This design was run with modified .lib files in place of the original ASAP7 PDK's. Gate delays, capacitances and power were changed (see the excerpt below), so these are not the results of the original ASAP7. The PDK's .lef, .gds and wire RC files are unchanged.

### config.mk
export PLATFORM = asap7
export DESIGN_NAME = merge_cfg_ctrl
export DESIGN_NICKNAME = d
export VERILOG_FILES = /design/src/rtl/merge_cfg_ctrl.sv
export SDC_FILE = /design/constraint.sdc
export NUM_CORES = 1
export LEC_CHECK = 0
export BC_NLDM_LIB_FILES = /design/modified/asap7sc7p5t_AO_RVT_FF_nldm_211120.lib /design/modified/asap7sc7p5t_INVBUF_RVT_FF_nldm_220122.lib /design/modified/asap7sc7p5t_OA_RVT_FF_nldm_211120.lib /design/modified/asap7sc7p5t_SIMPLE_RVT_FF_nldm_211120.lib /design/modified/asap7sc7p5t_SEQ_RVT_FF_nldm_220123.lib
export BUFFER_PORTS_ARGS = -buffer_cell BUFx2_ASAP7_75t_R
export CORE_MARGIN = 1
export CORE_UTILIZATION = 35
export CORNER = BC
export DETAILED_ROUTE_END_ITERATION = 8
export REMOVE_ABC_BUFFERS = 1
export SLEW_MARGIN = 20
export SYNTH_ARGS = -nofsm -noshare
export SYNTH_HDL_FRONTEND = slang
export SYNTH_SLANG_ARGS = --single-unit
### constraint.sdc
# times in ps, capacitances in fF
create_clock -name clk -period 240 [get_ports clk]
set_input_delay 48 -clock clk [delete_from_list [all_inputs] [get_ports clk]]
set_output_delay 48 -clock clk [all_outputs]
set_load 1 [all_outputs]
### src/rtl/merge_cfg_ctrl.sv
// Runtime configuration controller for the merge network: stages per-router config words in
// shadow registers and swaps them into the active vectors once the network has drained.
module merge_cfg_ctrl #(
  parameter int unsigned NOC_WIDTH     = 3,
  parameter int unsigned NOC_HEIGHT    = 3,
  parameter int unsigned DRAIN_CYCLES  = 4,
  parameter int unsigned DRAIN_TIMEOUT = 1024,
  localparam int unsigned NR           = NOC_WIDTH * NOC_HEIGHT
) (
  input  logic            clk,
  input  logic            rst,
  input  logic [15:0]     cfg_data_i,
  input  logic            cfg_valid_i,
  output logic            cfg_ready_o,
  input  logic [NR-1:0]   net_busy_i,
  output logic            inject_hold_o,
  output logic [NR*5-1:0] input_mask_o,
  output logic [NR*3-1:0] output_sel_o,
  output logic            cfg_done_o,
  output logic            cfg_err_o
);

  localparam int unsigned DcW = $clog2(DRAIN_CYCLES + 1);
  localparam int unsigned TcW = $clog2(DRAIN_TIMEOUT + 1);
  localparam logic [DcW-1:0] DcMax = DcW'(DRAIN_CYCLES);
  localparam logic [TcW-1:0] TcMax = TcW'(DRAIN_TIMEOUT);
  localparam logic [6:0] NrIdx = 7'(NR);

  typedef enum logic [1:0] {StIdle, StDrain, StApply, StRelease} state_e;

  state_e state_q, state_d;
  logic [DcW-1:0]  dcnt_q, dcnt_d;
  logic [TcW-1:0]  tcnt_q, tcnt_d;
  logic [NR*5-1:0] act_mask_q, act_mask_d, sh_mask_q, sh_mask_d;
  logic [NR*3-1:0] act_sel_q, act_sel_d, sh_sel_q, sh_sel_d;
  logic            ready_q, ready_d, hold_q, hold_d;
  logic            done_q, done_d, err_q, err_d;

  logic       cfg_commit;
  logic [6:0] cfg_idx;
  logic [4:0] cfg_mask;
  logic [2:0] cfg_sel;

  assign cfg_commit = cfg_data_i[15];
  assign cfg_idx    = cfg_data_i[14:8];
  assign cfg_mask   = cfg_data_i[7:3];
  assign cfg_sel    = cfg_data_i[2:0];

  always_comb begin
    state_d    = state_q;
    dcnt_d     = '0;
    tcnt_d     = '0;
    act_mask_d = act_mask_q;
    act_sel_d  = act_sel_q;
    sh_mask_d  = sh_mask_q;
    sh_sel_d   = sh_sel_q;
    done_d     = 1'b0;
    err_d      = 1'b0;

    unique case (state_q)
      StIdle: begin
        if (cfg_valid_i && ready_q) begin
          if (cfg_idx < NrIdx) begin
            for (int unsigned r = 0; r < NR; r++) begin
              if (cfg_idx == 7'(r)) begin
                sh_mask_d[r*5 +: 5] = cfg_mask;
                sh_sel_d[r*3 +: 3]  = cfg_sel;
              end
            end
          end else begin
            err_d = 1'b1;
          end
          if (cfg_commit) state_d = StDrain;
        end
      end
      StDrain: begin
        dcnt_d = (|net_busy_i) ? '0 : ((dcnt_q == DcMax) ? dcnt_q : dcnt_q + 1'b1);
        tcnt_d = (tcnt_q == TcMax) ? tcnt_q : tcnt_q + 1'b1;
        // A drain that completes on the timeout cycle still counts as success.
        if (dcnt_d == DcMax) begin
          state_d = StApply;
        end else if (tcnt_d == TcMax) begin
          sh_mask_d = act_mask_q;
          sh_sel_d  = act_sel_q;
          err_d     = 1'b1;
          state_d   = StRelease;
        end
      end
      StApply: begin
        act_mask_d = sh_mask_q;
        act_sel_d  = sh_sel_q;
        done_d     = 1'b1;
        state_d    = StRelease;
      end
      StRelease: state_d = StIdle;
      default:   state_d = StIdle;
    endcase

    ready_d = (state_d == StIdle);
    hold_d  = (state_d != StIdle);
  end

  always_ff @(posedge clk) begin
    if (rst) begin
      state_q    <= StIdle;
      dcnt_q     <= '0;
      tcnt_q     <= '0;
      act_mask_q <= '0;
      act_sel_q  <= '0;
      sh_mask_q  <= '0;
      sh_sel_q   <= '0;
      ready_q    <= 1'b1;
      hold_q     <= 1'b0;
      done_q     <= 1'b0;
      err_q      <= 1'b0;
    end else begin
      state_q    <= state_d;
      dcnt_q     <= dcnt_d;
      tcnt_q     <= tcnt_d;
      act_mask_q <= act_mask_d;
      act_sel_q  <= act_sel_d;
      sh_mask_q  <= sh_mask_d;
      sh_sel_q   <= sh_sel_d;
      ready_q    <= ready_d;
      hold_q     <= hold_d;
      done_q     <= done_d;
      err_q      <= err_d;
    end
  end

  assign cfg_ready_o   = ready_q;
  assign inject_hold_o = hold_q;
  assign input_mask_o  = act_mask_q;
  assign output_sel_o  = act_sel_q;
  assign cfg_done_o    = done_q;
  assign cfg_err_o     = err_q;

endmodule

### asap7_excerpts/config.mk
# Some lines of asap7/config.mk
# The design's config.mk overrides what is set with ?=.
export DONT_USE_CELLS          = *x1p*_ASAP7* *xp*_ASAP7*
export DONT_USE_CELLS          += SDF* ICG*
export IO_PLACER_H             ?= M4
export IO_PLACER_V             ?= M5
export MIN_ROUTING_LAYER       ?= M2
export MIN_CLK_ROUTING_LAYER   ?= M4
export MAX_ROUTING_LAYER       ?= M7
### asap7_excerpts/tech.lef
# Some lines of asap7/lef/asap7_tech_1x_201209.lef
LAYER M2
  TYPE ROUTING ;
  DIRECTION HORIZONTAL ;
  WIDTH 0.018 ;
  PITCH 0.045 0.036 ;
END M2
LAYER M3
  TYPE ROUTING ;
  DIRECTION VERTICAL ;
  PITCH 0.036 ;
  WIDTH 0.018 ;
END M3
LAYER M4
  TYPE ROUTING ;
  DIRECTION HORIZONTAL ;
  PITCH 0.048 ;
  WIDTH 0.024 ;
END M4
LAYER M5
  TYPE ROUTING ;
  DIRECTION VERTICAL ;
  PITCH 0.048 ;
  WIDTH 0.024 ;
END M5
LAYER M6
  TYPE ROUTING ;
  DIRECTION HORIZONTAL ;
  PITCH 0.064 ;
  WIDTH 0.032 ;
END M6
LAYER M7
  TYPE ROUTING ;
  DIRECTION VERTICAL ;
  PITCH 0.064 ;
  WIDTH 0.032 ;
  TYPE ROUTING ;
  DIRECTION VERTICAL ;
END M7
# Some lines of asap7/lef/asap7sc7p5t_28_R_1x_220121a.lef
SITE asap7sc7p5t
  CLASS CORE ;
  SIZE 0.054 BY 0.270 ;
END asap7sc7p5t
### asap7_excerpts/setRC.tcl
# Some lines of asap7/setRC.tcl
# Resistance in kohm and capacitance in fF, per um of wire. Final timing uses extracted values instead.
set_layer_rc -layer M2 -resistance 4.62311E-02 -capacitance 1.84542E-01
set_layer_rc -layer M3 -resistance 3.63251E-02 -capacitance 1.53955E-01
set_layer_rc -layer M4 -resistance 2.03083E-02 -capacitance 1.89434E-01
set_layer_rc -layer M5 -resistance 1.93005E-02 -capacitance 1.71593E-01
set_layer_rc -layer M6 -resistance 1.18619E-02 -capacitance 1.76146E-01
set_layer_rc -layer M7 -resistance 1.25311E-02 -capacitance 1.47030E-01
set_wire_rc -signal -resistance 3.23151E-02 -capacitance 1.73323E-01
set_wire_rc -clock -resistance 5.13971E-02 -capacitance 1.44549E-01
### asap7_excerpts/modified/cells.lib
/* Modified .lib (not the original ASAP7 values) */
/* An excerpt, not the whole library; the values are the modified ones that the flow read. It holds,
   for a selection of cell families, the type with the most instances after synthesis of run 1. Some
   cells of the worst setup path after synthesis of run 1 are included. Delay tables are given for
   some arcs of that path, cut to the rows and columns near its slews and loads. Of an arc's
   conditions, only those that set its delay on the path are kept. Further tables are examples, with
   their first few index points only. All files have the units and conditions of the first. Other
   cells, attributes and tables are omitted. */
/* /design/modified/asap7sc7p5t_AO_RVT_FF_nldm_211120.lib (modified) */
library (asap7sc7p5t_AO_RVT_FF_nldm_211120) {
  delay_model : table_lookup;
  capacitive_load_unit (1,ff);
  leakage_power_unit : "1pW";
  time_unit : "1ps";
  voltage_unit : "1V";
  nom_voltage : 0.77;
  lu_table_template (delay_template_7x7_x1) {
    variable_1 : input_net_transition;
    variable_2 : total_output_net_capacitance;
  }
  cell (AOI211x1_ASAP7_75t_R) {
    area : 0.17496;
    leakage_power () {
      value : 34.5852;
    }
    pin (Y) {
      direction : output;
      function : "(!A1 * !B * !C) + (!A2 * !B * !C)";
    }
    pin (A1) {
      direction : input;
      capacitance : 0.851666;
    }
    pin (A2) {
      direction : input;
      capacitance : 0.92721;
    }
    pin (B) {
      direction : input;
      capacitance : 0.906818;
    }
    pin (C) {
      direction : input;
      capacitance : 0.985502;
    }
  }
  cell (AOI221x1_ASAP7_75t_R) {
    area : 0.20412;
    pin (Y) {
      direction : output;
      function : "(!A1 * !B1 * !C) + (!A1 * !B2 * !C) + (!A2 * !B1 * !C) + (!A2 * !B2 * !C)";
      timing () {
        related_pin : "B1";
        timing_sense : negative_unate;
        timing_type : combinational;
        when : "(A1 * !A2 * B2 * !C)";
        cell_fall (delay_template_7x7_x1) {
          index_1 ("40, 80, 160");
          index_2 ("0.72, 1.44, 2.88");
          values ( \
            "15.0912, 18.4263, 24.1112", \
            "19.4807, 23.7808, 31.0675", \
            "25.5537, 30.8682, 40.4055" \
          );
        }
      }
    }
    pin (A1) {
      direction : input;
      capacitance : 0.907367;
    }
    pin (A2) {
      direction : input;
      capacitance : 0.864629;
    }
    pin (B1) {
      direction : input;
      capacitance : 0.909594;
    }
    pin (B2) {
      direction : input;
      capacitance : 0.871594;
    }
    pin (C) {
      direction : input;
      capacitance : 0.886607;
    }
  }
}
/* /design/modified/asap7sc7p5t_INVBUF_RVT_FF_nldm_220122.lib (modified) */
library (asap7sc7p5t_INVBUF_RVT_FF_nldm_211120) {
  lu_table_template (delay_template_7x7_x1) {
    variable_1 : input_net_transition;
    variable_2 : total_output_net_capacitance;
  }
  cell (BUFx2_ASAP7_75t_R) {
    area : 0.0729;
    leakage_power () {
      value : 79.1505;
    }
    pin (Y) {
      direction : output;
      function : "A";
    }
    pin (A) {
      direction : input;
      capacitance : 0.559731;
    }
  }
  cell (BUFx6f_ASAP7_75t_R) {
    area : 0.1458;
    pin (Y) {
      direction : output;
      function : "A";
      timing () {
        related_pin : "A";
        timing_sense : positive_unate;
        timing_type : combinational;
        cell_fall (delay_template_7x7_x1) {
          index_1 ("5, 10, 20, 40");
          index_2 ("5.76, 11.52");
          values ( \
            "12.7613, 15.3924", \
            "14.3847, 17.0352", \
            "17.3613, 19.9632", \
            "21.6864, 24.409" \
          );
        }
      }
    }
    pin (A) {
      direction : input;
      capacitance : 1.29317;
    }
  }
  cell (INVx1_ASAP7_75t_R) {
    area : 0.04374;
    leakage_power () {
      value : 29.3546;
    }
    pin (Y) {
      direction : output;
      function : "!A";
      timing () {
        related_pin : "A";
        timing_sense : negative_unate;
        timing_type : combinational;
        cell_rise (delay_template_7x7_x1) {
          index_1 ("5, 10");
          index_2 ("0.72, 1.44, 2.88");
          values ( \
            "4.27289, 5.8976, 9.07904", \
            "5.48885, 7.2811, 10.4482" \
          );
        }
      }
    }
    pin (A) {
      direction : input;
      capacitance : 0.977714;
    }
  }
}
/* /design/modified/asap7sc7p5t_OA_RVT_FF_nldm_211120.lib (modified) */
library (asap7sc7p5t_OA_RVT_FF_nldm_211120) {
  lu_table_template (delay_template_7x7_x1) {
    variable_1 : input_net_transition;
    variable_2 : total_output_net_capacitance;
  }
  power_lut_template (power_template_7x7_x1) {
    variable_1 : input_transition_time;
    variable_2 : total_output_net_capacitance;
  }
  cell (OA211x2_ASAP7_75t_R) {
    area : 0.11664;
    leakage_power () {
      value : 96.6856;
    }
    pin (Y) {
      direction : output;
      function : "(A1 * B * C) + (A2 * B * C)";
      internal_power () {
        related_pin : "C";
        when : "(!A1 * A2 * B)";
        rise_power (power_template_7x7_x1) {
          index_1 ("5, 10, 20");
          index_2 ("1.44, 2.88, 5.76");
          values ( \
            "0.408762, 0.419448, 0.435895", \
            "0.404971, 0.415296, 0.431885", \
            "0.400266, 0.408988, 0.414075" \
          );
        }
      }
    }
    pin (A1) {
      direction : input;
      capacitance : 0.595283;
    }
    pin (A2) {
      direction : input;
      capacitance : 0.627461;
    }
    pin (B) {
      direction : input;
      capacitance : 0.480719;
    }
    pin (C) {
      direction : input;
      capacitance : 0.491987;
    }
  }
  cell (OA31x2_ASAP7_75t_R) {
    area : 0.2187;
    pin (Y) {
      direction : output;
      function : "(A1 * B1) + (A2 * B1) + (A3 * B1)";
      timing () {
        related_pin : "A3";
        timing_sense : positive_unate;
        timing_type : combinational;
        cell_fall (delay_template_7x7_x1) {
          index_1 ("10, 20");
          index_2 ("2.88, 5.76");
          values ( \
            "20.1571, 24.3034", \
            "22.8647, 26.9804" \
          );
        }
      }
    }
    pin (A1) {
      direction : input;
      capacitance : 1.07454;
    }
    pin (A2) {
      direction : input;
      capacitance : 1.07928;
    }
    pin (A3) {
      direction : input;
      capacitance : 1.27456;
    }
    pin (B1) {
      direction : input;
      capacitance : 0.61178;
    }
  }
}
/* /design/modified/asap7sc7p5t_SIMPLE_RVT_FF_nldm_211120.lib (modified) */
library (asap7sc7p5t_SIMPLE_RVT_FF_nldm_250407) {
  lu_table_template (delay_template_7x7) {
    variable_1 : input_net_transition;
    variable_2 : total_output_net_capacitance;
  }
  power_lut_template (power_template_7x7) {
    variable_1 : input_transition_time;
    variable_2 : total_output_net_capacitance;
  }
  cell (AND4x1_ASAP7_75t_R) {
    area : 0.10206;
    cell_leakage_power : 71.8018;
    leakage_power () {
      value : 71.8018;
    }
    pin (Y) {
      direction : output;
      function : "(A * B * C * D)";
      timing () {
        related_pin : "A";
        timing_sense : positive_unate;
        timing_type : combinational;
        cell_rise (delay_template_7x7) {
          index_1 ("5, 10");
          index_2 ("0.72, 1.44, 2.88");
          values ( \
            "13.895, 16.0013, 19.537", \
            "14.7401, 16.8454, 20.3723" \
          );
        }
      }
    }
    pin (A) {
      direction : input;
      capacitance : 0.762804;
    }
    pin (B) {
      direction : input;
      capacitance : 0.712076;
    }
    pin (C) {
      direction : input;
      capacitance : 0.710049;
    }
    pin (D) {
      direction : input;
      capacitance : 0.730865;
    }
  }
  cell (NAND2x1_ASAP7_75t_R) {
    area : 0.08748;
    cell_leakage_power : 86.8971;
    leakage_power () {
      value : 86.8971;
    }
    pin (Y) {
      direction : output;
      function : "(!A) + (!B)";
      timing () {
        related_pin : "A";
        timing_sense : negative_unate;
        timing_type : combinational;
        cell_rise (delay_template_7x7) {
          index_1 ("5, 10");
          index_2 ("0.72, 1.44");
          values ( \
            "4.73051, 5.95189", \
            "5.73033, 6.959" \
          );
        }
      }
      internal_power () {
        related_pin : "B";
        rise_power (power_template_7x7) {
          index_1 ("5, 10");
          index_2 ("0.72, 1.44");
          values ( \
            "0.391078, 0.427575", \
            "0.356686, 0.388351" \
          );
        }
      }
    }
    pin (A) {
      direction : input;
      capacitance : 1.23004;
    }
    pin (B) {
      direction : input;
      capacitance : 1.23183;
    }
  }
  cell (NOR2x1_ASAP7_75t_R) {
    area : 0.08748;
    cell_leakage_power : 63.7633;
    leakage_power () {
      value : 63.7633;
    }
    pin (Y) {
      direction : output;
      function : "(!A * !B)";
      timing () {
        related_pin : "A";
        timing_sense : negative_unate;
        timing_type : combinational;
        cell_rise (delay_template_7x7) {
          index_1 ("5, 10");
          index_2 ("0.72, 1.44");
          values ( \
            "6.38392, 8.16131", \
            "7.53061, 9.36473" \
          );
        }
      }
    }
    pin (A) {
      direction : input;
      capacitance : 1.27464;
    }
    pin (B) {
      direction : input;
      capacitance : 1.2919;
    }
  }
  cell (OR3x1_ASAP7_75t_R) {
    area : 0.08748;
    cell_leakage_power : 77.1751;
    leakage_power () {
      value : 77.1751;
    }
    pin (Y) {
      direction : output;
      function : "(A) + (B) + (C)";
    }
    pin (A) {
      direction : input;
      capacitance : 0.647158;
    }
    pin (B) {
      direction : input;
      capacitance : 0.607055;
    }
    pin (C) {
      direction : input;
      capacitance : 0.639805;
    }
  }
  cell (OR5x1_ASAP7_75t_R) {
    area : 0.11664;
    pin (Y) {
      direction : output;
      function : "(A) + (B) + (C) + (D) + (E)";
      timing () {
        related_pin : "A";
        timing_sense : positive_unate;
        timing_type : combinational;
        cell_fall (delay_template_7x7) {
          index_1 ("5, 10");
          index_2 ("0.72, 1.44");
          values ( \
            "19.3591, 21.8399", \
            "20.1398, 22.6216" \
          );
        }
      }
    }
    pin (A) {
      direction : input;
      capacitance : 0.561667;
    }
    pin (B) {
      direction : input;
      capacitance : 0.517253;
    }
    pin (C) {
      direction : input;
      capacitance : 0.515269;
    }
    pin (D) {
      direction : input;
      capacitance : 0.515671;
    }
    pin (E) {
      direction : input;
      capacitance : 0.556033;
    }
  }
  cell (XNOR2x2_ASAP7_75t_R) {
    area : 0.16038;
    cell_leakage_power : 165.171;
    leakage_power () {
      value : 165.171;
    }
    pin (Y) {
      direction : output;
      function : "(A * B) + (!A * !B)";
      timing () {
        related_pin : "A";
        timing_sense : non_unate;
        timing_type : combinational;
        cell_rise (delay_template_7x7) {
          index_1 ("5, 10, 20");
          index_2 ("1.44, 2.88, 5.76");
          values ( \
            "11.6118, 12.8815, 15.1612", \
            "12.2588, 13.5316, 15.8089", \
            "13.3912, 14.6624, 16.9456" \
          );
        }
      }
    }
    pin (A) {
      direction : input;
      capacitance : 1.28787;
    }
    pin (B) {
      direction : input;
      capacitance : 1.20706;
    }
  }
}
/* /design/modified/asap7sc7p5t_SEQ_RVT_FF_nldm_220123.lib (modified) */
library (asap7sc7p5t_SEQ_RVT_FF_nldm_220123) {
  lu_table_template (delay_template_7x7) {
    variable_1 : input_net_transition;
    variable_2 : total_output_net_capacitance;
  }
  power_lut_template (passive_power_template_7x1) {
    variable_1 : input_transition_time;
  }
  cell (DFFHQNx1_ASAP7_75t_R) {
    area : 0.2916;
    leakage_power () {
      value : 125.079;
    }
    pin (QN) {
      direction : output;
      function : "IQN";
      timing () {
        related_pin : "CLK";
        timing_sense : non_unate;
        timing_type : rising_edge;
        cell_fall (delay_template_7x7) {
          index_1 ("5, 10");
          index_2 ("0.72, 1.44");
          values ( \
            "30.9322, 34.3574", \
            "32.3962, 35.8244" \
          );
        }
      }
    }
    pin (CLK) {
      direction : input;
      capacitance : 0.610752;
      internal_power () {
        when : "(!D * !QN)";
        fall_power (passive_power_template_7x1) {
          index_1 ("5, 10");
          values ( \
            "1.1752, 1.16571" \
          );
        }
      }
    }
    pin (D) {
      direction : input;
      capacitance : 0.726979;
    }
    ff (IQN,IQNN) {
      clocked_on : "CLK";
      next_state : "!D";
    }
  }
}
# results with the modified .lib
* Cells and area after synthesis of run 1, for the excerpt's cell types
Cells by type:
- DFFHQNx1 | number 164, area 47.822 um^2
- OA211x2 | number 99, area 11.547 um^2
- INVx1 | number 97, area 4.243 um^2
- NAND2x1 | number 93, area 8.136 um^2
- BUFx2 | number 63, area 4.593 um^2
- AOI211x1 | number 43, area 7.523 um^2
- AOI221x1 | number 32, area 6.532 um^2
- AND4x1 | number 20, area 2.041 um^2
- OR3x1 | number 18, area 1.575 um^2
- OR5x1 | number 6, area 0.700 um^2
- NOR2x1 | number 5, area 0.437 um^2
- BUFx6f | number 3, area 0.437 um^2
- XNOR2x2 | number 2, area 0.321 um^2
- OA31x2 | number 1, area 0.219 um^2
- other types (12) | number 138, area 14.041 um^2
- all cells | number 784, area 110.166 um^2

* Worst setup path after synthesis of run 1, arc by arc
No wires, ideal clock.
Start of the path: path type flip-flop to flip-flop, launch clock arrival 0.0 ps
Arc by arc:
- DFFHQNx1 | pins CLK to QN, transitions rise to fall, slew at the input 0.0 ps, load capacitance 1.29 fF, cell delay 32.2 ps, output arrival 32.2 ps
- BUFx6f | pins A to Y, transitions fall to fall, slew at the input 15.7 ps, load capacitance 6.41 fF, cell delay 16.4 ps, output arrival 48.6 ps
- OR5x1 | pins A to Y, transitions fall to fall, slew at the input 8.7 ps, load capacitance 1.29 fF, cell delay 21.9 ps, output arrival 70.5 ps
- BUFx6f | pins A to Y, transitions fall to fall, slew at the input 11.5 ps, load capacitance 7.64 fF, cell delay 15.7 ps, output arrival 86.2 ps
- OR5x1 | pins D to Y, transitions fall to fall, slew at the input 9.6 ps, load capacitance 3.36 fF, cell delay 32.5 ps, output arrival 118.6 ps
- OA21x2 | pins B to Y, transitions fall to fall, slew at the input 19.6 ps, load capacitance 2.41 fF, cell delay 18.4 ps, output arrival 137.0 ps
- OA31x2 | pins A3 to Y, transitions fall to fall, slew at the input 11.0 ps, load capacitance 3.05 fF, cell delay 20.7 ps, output arrival 157.7 ps
- BUFx6f | pins A to Y, transitions fall to fall, slew at the input 13.6 ps, load capacitance 7.46 fF, cell delay 16.2 ps, output arrival 173.9 ps
- AOI211x1 | pins C to Y, transitions fall to rise, slew at the input 9.5 ps, load capacitance 6.85 fF, cell delay 27.3 ps, output arrival 201.2 ps
- AOI221x1 | pins B1 to Y, transitions rise to fall, slew at the input 53.3 ps, load capacitance 0.72 fF, cell delay 16.6 ps, output arrival 217.8 ps
End of the path: arrival time 217.8 ps, data required time 227.5 ps, path slack 9.7 ps

# results with the modified .lib
==> results.sh, run 1 <==
export IMPL_nFillCells=1487
export IMPL_syn_to_final_growth_pct=14.2
export IMPL_required_ps=286
export IMPL_critPathMaxStageDelay_ps=41
export IMPL_cts_sinks=164
export IMPL_drt_total_wl_mm=2.52
export IMPL_synth_cell_types=26
export IMPL_drc=0
export IMPL_placed_cells=983
export IMPL_cts_setup_buffers=0
export IMPL_p_per_area_nw_per_um2=26600
export IMPL_post_cts_resized=0
export IMPL_cts_htree_levels=4
export IMPL_via_per_inst=7.67
export IMPL_coreArea_um2=311
export IMPL_max_vdd_ir_drop_v=0.00619
export IMPL_ys_top_cells_by_area="DFFHQNx1, OA211x2, NAND2x1, AOI211x1, OA21x2"
export IMPL_finalCritPeriodShare_pct=97.3
export IMPL_final_layout_size_suffix_gt1_share_pct=40.0
export IMPL_worstMarginPinSlew_ps=138
export IMPL_ys_top_cells_by_count="DFFHQNx1, OA211x2, INVx1"
export IMPL_overflow=0
export IMPL_p_leak_nw=73.4
export IMPL_final_seq_area_um2=47.8
export IMPL_instances_no_fill=1014
export IMPL_ys_flop_type="DFFHQNx1"
export IMPL_num_vias=7773
export IMPL_wire_per_inst_um=2.48
export IMPL_min_path_type="in2reg"
export IMPL_critPathBufInv=1
export IMPL_arrival_ps=279
export IMPL_max_cap_violations=0
export IMPL_cp_num_cells=7
export IMPL_relSlewSlack_pct=56.8
export IMPL_die_h_um=19.7
export IMPL_nets=900
export IMPL_drt_initial_drc_count=205
export IMPL_endpoint="sh_mask_q[29]$_SDFFE_PP0P_"
export IMPL_io_pins=104
export IMPL_cp_slowest_cell="DFFHQNx1"
export IMPL_multi_input_area_um2=53.1
export IMPL_grt_pass1_wl_mm=3.82
export IMPL_grt_use_total_pct=7.84
export IMPL_finClkSkew_ps=4.35
export IMPL_synth_seq_cells=164
export IMPL_synthArstFlopShare_pct=0
export IMPL_rows=65
export IMPL_n_antenna_cell=0
export IMPL_clk_path_buf_depth=2
export IMPL_postCtsHoldBufs=0
export IMPL_clock_fmax_ghz=4.28
export IMPL_dpl_hpwl_mm=1.69
export IMPL_tritoncts="built"
export IMPL_status="finished, final reports clean"
export IMPL_cts_buffers=17
export IMPL_dieArea_um2=390
export IMPL_yosysSeqAreaShare_pct=43.4
export IMPL_syn_inst=784
export IMPL_hold_slack_ps=12.4
export IMPL_critPathKind="reg2reg"
export IMPL_cts_root_buf="BUFx4"
export IMPL_synthesis_area_um2=110
export IMPL_dr_pass1_iters=4
export IMPL_floorplan_initialDensity_pct=35.4
export IMPL_yosys_cell_count_top_type="DFFHQNx1"
export IMPL_end_kind="register"
export IMPL_setup_viol=0
export IMPL_worstPathCellList="OR5x1 > OR5x1 > OA21x2 > OA31x2 > BUFx3 > OA21x2 > AOI211x1"
export IMPL_critPathLaunchType="register"
export IMPL_clk_latency_ps=61
export IMPL_finalCriticalPeriod_ps=234
export IMPL_critPathTopFamily="compound AO/OA/AOI/OAI gates"
export IMPL_post_place_ws_ps=8.83
export IMPL_path_max_fanout=14
export IMPL_startpoint="tcnt_q[4]$_SDFF_PP0_"
export IMPL_crit_reg2reg_launch="tcnt_q[4]$_SDFF_PP0_"
export IMPL_rsz0062_at_grt="false"
export IMPL_ff2ff_setup_slack_ps=6
export IMPL_syn_avg_cell_area_um2=0.141
export IMPL_ant_nets=0
export IMPL_synth_largest_area_cell="DFFHQNx1"
export IMPL_slew_violations=0
export IMPL_chipWidth_um=19.7
export IMPL_yosysWarnings=1
export IMPL_grt_pass1_vias=6895
export IMPL_clk_pin_slew_ps=13
export IMPL_hold_viol=0
export IMPL_port_buffers=103
export IMPL_synth_top_cell_area_share_pct=43.4
export IMPL_gp_congestion=0.552
export IMPL_r2r_cells=7
export IMPL_timing_rr_end="sh_mask_q[29]$_SDFFE_PP0P_"
export IMPL_grt_max_degree=54
export IMPL_setup_slack_ps=6.40
[how the worst min path moves through the flow]
stage                                    start                    endpoint  slack [ps]  cells past startpoint
finish                          cfg_data_i[15]    inject_hold_o$_SDFF_PP0_          12                      4
floorplan            sh_mask_q[0]$_SDFFE_PP0P_   sh_mask_q[0]$_SDFFE_PP0P_          37                      1
CTS                             cfg_data_i[15]    inject_hold_o$_SDFF_PP0_          11                      4
global placement     sh_mask_q[0]$_SDFFE_PP0P_   sh_mask_q[0]$_SDFFE_PP0P_          39                      1
global route                    cfg_data_i[15]    inject_hold_o$_SDFF_PP0_           9                      4
detailed placement  sh_mask_q[34]$_SDFFE_PP0P_  sh_mask_q[34]$_SDFFE_PP0P_          39                      1
[metrics by stage]
step / util, % / area [um^2] / power, mW / TNS, ps
5_1_grt: 40.5 / 126 / 3.40 / 0
3_5_place_dp: 38.6 / 120 / 2.00 / 0
4_1_cts: 40.5 / 126 / 3.36 / 0
3_3_place_gp: 38.6 / 120 / 2.01 / 0
2_1_floorplan: - / 105 / 1.93 / -5226
6_report: 40.5 / 126 / 3.35 / 0
[registers in the layout (all words and copies together), names as in the netlist]
| signal | flops |
|---|---|
| cfg_done_o | 1 |
| cfg_err_o | 1 |
| cfg_ready_o | 1 |
| dcnt_q | 3 |
| inject_hold_o | 1 |
| input_mask_o | 45 |
| output_sel_o | 27 |
| sh_mask_q | 45 |
| sh_sel_q | 27 |
| state_q | 2 |
| tcnt_q | 11 |
[final cells by class]
cell class | count | share of cell area (%)
clock buffer | 25 | 4.26
clock inverter | 6 | 0.406
inverter | 97 | 3.37
multi-input combinational | 457 | 42.2
sequential | 164 | 38.0
tap | 130 | 3.01
timing repair buffer | 135 | 8.70
[tightest hold or removal path: cells and delay by family]
kind                   cells  cell delay [ps]
AO/OA/AOI/OAI              2               19
AND/OR/NAND/NOR            1                6
buffers and inverters      1               10
[cells by family (layout without fill, tap and decap cells)]
family / after synthesis / after routing / share of synthesized area, %
xor+xnor: 4 / 4 / 0.582
compound gates: 273 / 273 / 32.7
buf+inv: 163 / 263 / 8.42
simple gates: 180 / 180 / 14.9
flops: 164 / 164 / 43.4
[where the power goes]
group | switching [mW] | internal, mW
combinational | 0.124 | 0.126
sequential | 0.00932 | 1.69
clock | 0.472 | 0.927
total | 0.605 | 2.74
[cells in the final DEF, fill, tap and decap left out, types with 6 or more instances in the layout]
master | Yosys | final
OR4x1 | 10 | 10
NAND2x1 | 93 | 93
AND4x1 | 20 | 20
AND3x1 | 15 | 15
OA21x2 | 71 | 71
BUFx6f | 3 | 13
BUFx2 | 63 | 103
OA211x2 | 99 | 99
BUFx10 | 0 | 16
OR5x1 | 6 | 6
AO21x1 | 15 | 15
INVx1 | 97 | 97
AOI221x1 | 32 | 32
BUFx3 | 0 | 21
OR3x1 | 18 | 18
AOI211x1 | 43 | 43
DFFHQNx1 | 164 | 164
[per-layer routing]
layer | track usage [%] | up-vias | wire [um]
M7 | 0 | - | 0
M6 | 0 | 0 | 0
M5 | 1.44 | 0 | 46
M4 | 2.67 | 58 | 215
M3 | 13.8 | 433 | 1090
M2 | 20.5 | 4307 | 1170
M1 | - | 2975 | -
Power figures use the tool's default switching activity.
==> run 2: changes to the inputs <==
ABC_AREA = 1   (was default)
CORE_MARGIN = default   (was 1)
# results with the modified .lib
==> run 2 against run 1 <==
Compared with the run above: setup slack gained 12 ps; maximum frequency grew 5.5%; critical endpoint unchanged; critical path depth grew 3; register-to-register slack gained 12 ps; critical path type unchanged; highest routed layer unchanged; sequential share of layout area shrank 3.4 points; first-iteration DRC count shrank 49%; largest power group unchanged.
==> results.sh, run 2 <==
export IMPL_syn_inst=958
export IMPL_max_cap_violations=0
export IMPL_placed_cells=1178
export IMPL_wire_per_inst_um=2.20
export IMPL_mostFrequentLayoutCells="INVx1, DFFHQNx1, OA21x2"
export IMPL_synthArstFlopShare_pct=0
export IMPL_cts_buffers=17
export IMPL_ys_flop_type="DFFHQNx1"
export IMPL_final_layout_size_suffix_gt1_share_pct=32.8
export IMPL_clk_path_buf_depth=2
export IMPL_dieArea_um2=426
export IMPL_setup_slack_ps=18.5
export IMPL_gp_congestion=0.560
export IMPL_yosys_cell_count_top_type="INVx1"
export IMPL_placed_area_um2=132
export IMPL_via_per_inst=6.87
export IMPL_finClkSkew_ps=4.51
export IMPL_rows=68
export IMPL_clk_latency_ps=62
export IMPL_design_area_um2=138
export IMPL_ant_nets=0
export IMPL_setup_viol=0
export IMPL_rsz0062_at_grt="false"
export IMPL_tritoncts="built"
export IMPL_r2r_cells=10
export IMPL_synth_top_cell_area_share_pct=39.3
export IMPL_floorplan_initialDensity_pct=35.6
export IMPL_post_place_ws_ps=13.4
export IMPL_overflow=0
export IMPL_nets=1093
export IMPL_dr_pass1_iters=4
export IMPL_port_buffers=103
export IMPL_critPathBufInv=0
export IMPL_timing_rr_end="sh_mask_q[29]$_SDFFE_PP0P_"
export IMPL_ys_top_cells_by_area="DFFHQNx1, OA21x2, NAND3x1, AOI21x1, NAND2x1"
export IMPL_worstPathCellList="NOR2x1 > NAND3x1 > NOR2x1 > XOR2x2 > NOR2x1 > NAND3x1 > NAND2x1 > NAND3x1 > NAND2x1 > AOI21x1"
export IMPL_cts_sinks=164
export IMPL_die_h_um=20.6
export IMPL_syn_to_final_growth_pct=13.6
export IMPL_ys_top_cells_by_count="INVx1, DFFHQNx1, OA21x2"
export IMPL_arrival_ps=267
export IMPL_end_kind="register"
export IMPL_num_vias=8323
export IMPL_synthesis_area_um2=122
export IMPL_crit_reg2reg_launch="tcnt_q[2]$_SDFF_PP0_"
export IMPL_critPathMaxStageDelay_ps=48
export IMPL_slew_violations=0
export IMPL_drt_total_wl_mm=2.67
export IMPL_dpl_hpwl_mm=1.79
export IMPL_yosysWarnings=1
export IMPL_drc=0
export IMPL_clock_fmax_ghz=4.52
export IMPL_synth_largest_area_cell="DFFHQNx1"
export IMPL_finalCritPeriodShare_pct=92.3
export IMPL_grt_pass1_vias=7578
export IMPL_path_max_fanout=8
export IMPL_instances_no_fill=1212
export IMPL_coreArea_um2=341
export IMPL_yosysSeqAreaShare_pct=39.3
export IMPL_hold_viol=0
export IMPL_cp_num_cells=10
export IMPL_status="finished, final reports clean"
export IMPL_grt_use_total_pct=7.65
export IMPL_relSlewSlack_pct=36.7
export IMPL_final_common_cell="INVx1"
export IMPL_finalCriticalPeriod_ps=221
export IMPL_worstMarginPinSlew_ps=202
export IMPL_postCtsHoldBufs=0
export IMPL_synth_cell_types=30
export IMPL_hold_slack_ps=13.0
export IMPL_grt_pass1_wl_mm=4.08
export IMPL_n_antenna_cell=0
export IMPL_syn_avg_cell_area_um2=0.127
export IMPL_cp_slowest_cell="DFFHQNx1"
export IMPL_required_ps=286
export IMPL_max_vdd_ir_drop_v=0.00926
export IMPL_io_pins=104
export IMPL_startpoint="tcnt_q[2]$_SDFF_PP0_"
export IMPL_min_path_type="in2reg"
export IMPL_endpoint="sh_mask_q[29]$_SDFFE_PP0P_"
export IMPL_cts_root_buf="BUFx4"
export IMPL_critPathLaunchType="register"
export IMPL_chipWidth_um=20.6
export IMPL_p_per_area_nw_per_um2=23700
export IMPL_synth_seq_cells=164
export IMPL_ff2ff_setup_slack_ps=19
export IMPL_grt_max_degree=74
export IMPL_critPathTopFamily="simple AND/OR/NAND/NOR gates"
export IMPL_cts_htree_levels=4
export IMPL_clk_pin_slew_ps=13
export IMPL_utilization_pct=40.5
export IMPL_critPathKind="reg2reg"
export IMPL_drt_initial_drc_count=105
export IMPL_p_leak_nw=87.5
## run 2: cell types whose count changed after synthesis, sizes merged, moves of 62 or more
cell / before / now
AO21: 15 / 77
AOI21: 5 / 75
INV: 97 / 180
NAND3: 0 / 91
OA21: 71 / 147
OA211: 99 / 0
## run 2: metrics by stage
stage               setup TNS (ps)  power, mW
floorplan                   -21383       1.91
global placement                 0       1.99
detailed placement               0       1.99
CTS                              0       3.28
global route                     0       3.32
finish                           0       3.27
## run 2: timing repair
action,in CTS,in global routing
endpoints found under the setup margin,0,4
setup buffers,0,4
resized for setup,0,1
## run 2: worst register-to-register path, stage delays in order (launching register included)
cell and delay (ps):
DFFHQNx1 48, NOR2x1 27, NAND3x1 15, NOR2x1 11
XOR2x2 16, NOR2x1 14, NAND3x1 12, NAND2x1 17
NAND3x1 30, NAND2x1 10, AOI21x1 7
## run 2: how the worst min path moves through the flow
stage | from | end | slack (ps) | depth (start not counted)
6_report | net_busy_i[1] | dcnt_q[2]$_SDFF_PP0_ | 13 | 4
5_1_grt | cfg_data_i[15] | state_q[0]$_SDFF_PP0_ | 10 | 4
4_1_cts | cfg_data_i[15] | state_q[0]$_SDFF_PP0_ | 11 | 4
3_5_place_dp | dcnt_q[0]$_SDFF_PP0_ | dcnt_q[0]$_SDFF_PP0_ | 38 | 1
3_3_place_gp | dcnt_q[0]$_SDFF_PP0_ | dcnt_q[0]$_SDFF_PP0_ | 38 | 1
2_1_floorplan | dcnt_q[0]$_SDFF_PP0_ | dcnt_q[0]$_SDFF_PP0_ | 37 | 1
## run 2: power breakdown
part           leakage [nW]  switching (mW)  internal, mW
Sequential             22.5         0.00457          1.68
Combinational          60.4           0.164        0.0996
Clock                  4.67           0.450         0.873
## run 2: cell type report
| cell class | count | area, um^2 |
|---|---|---|
| Multi-Input combinational cell | 559 | 61.4 |
| Timing Repair Buffer | 143 | 11.5 |
| Inverter | 180 | 7.90 |
| Clock inverter | 6 | 0.379 |
| Fill cell | 1681 | 203 |
| Sequential cell | 164 | 47.8 |
| Tap cell | 136 | 3.97 |
| Clock buffer | 24 | 5.09 |
## run 2: kinds of logic after synthesis
family | after synthesis | share of synthesized area [%]
flops | 164 | 39.3
xor+xnor | 10 | 1.32
buf+inv | 235 | 10.2
compound gates | 304 | 25.6
simple gates | 245 | 23.6
## run 2: routing by layer
metal | wire (um) | part of all wire (%) | GRT usage, %
M3 | 1270 | 48 | 15.0
M4 | 208 | 7.8 | 2.68
M7 | 0 | 0 | 0
M5 | 51 | 1.9 | 1.63
M6 | 0 | 0 | 0
M2 | 1130 | 43 | 17.9
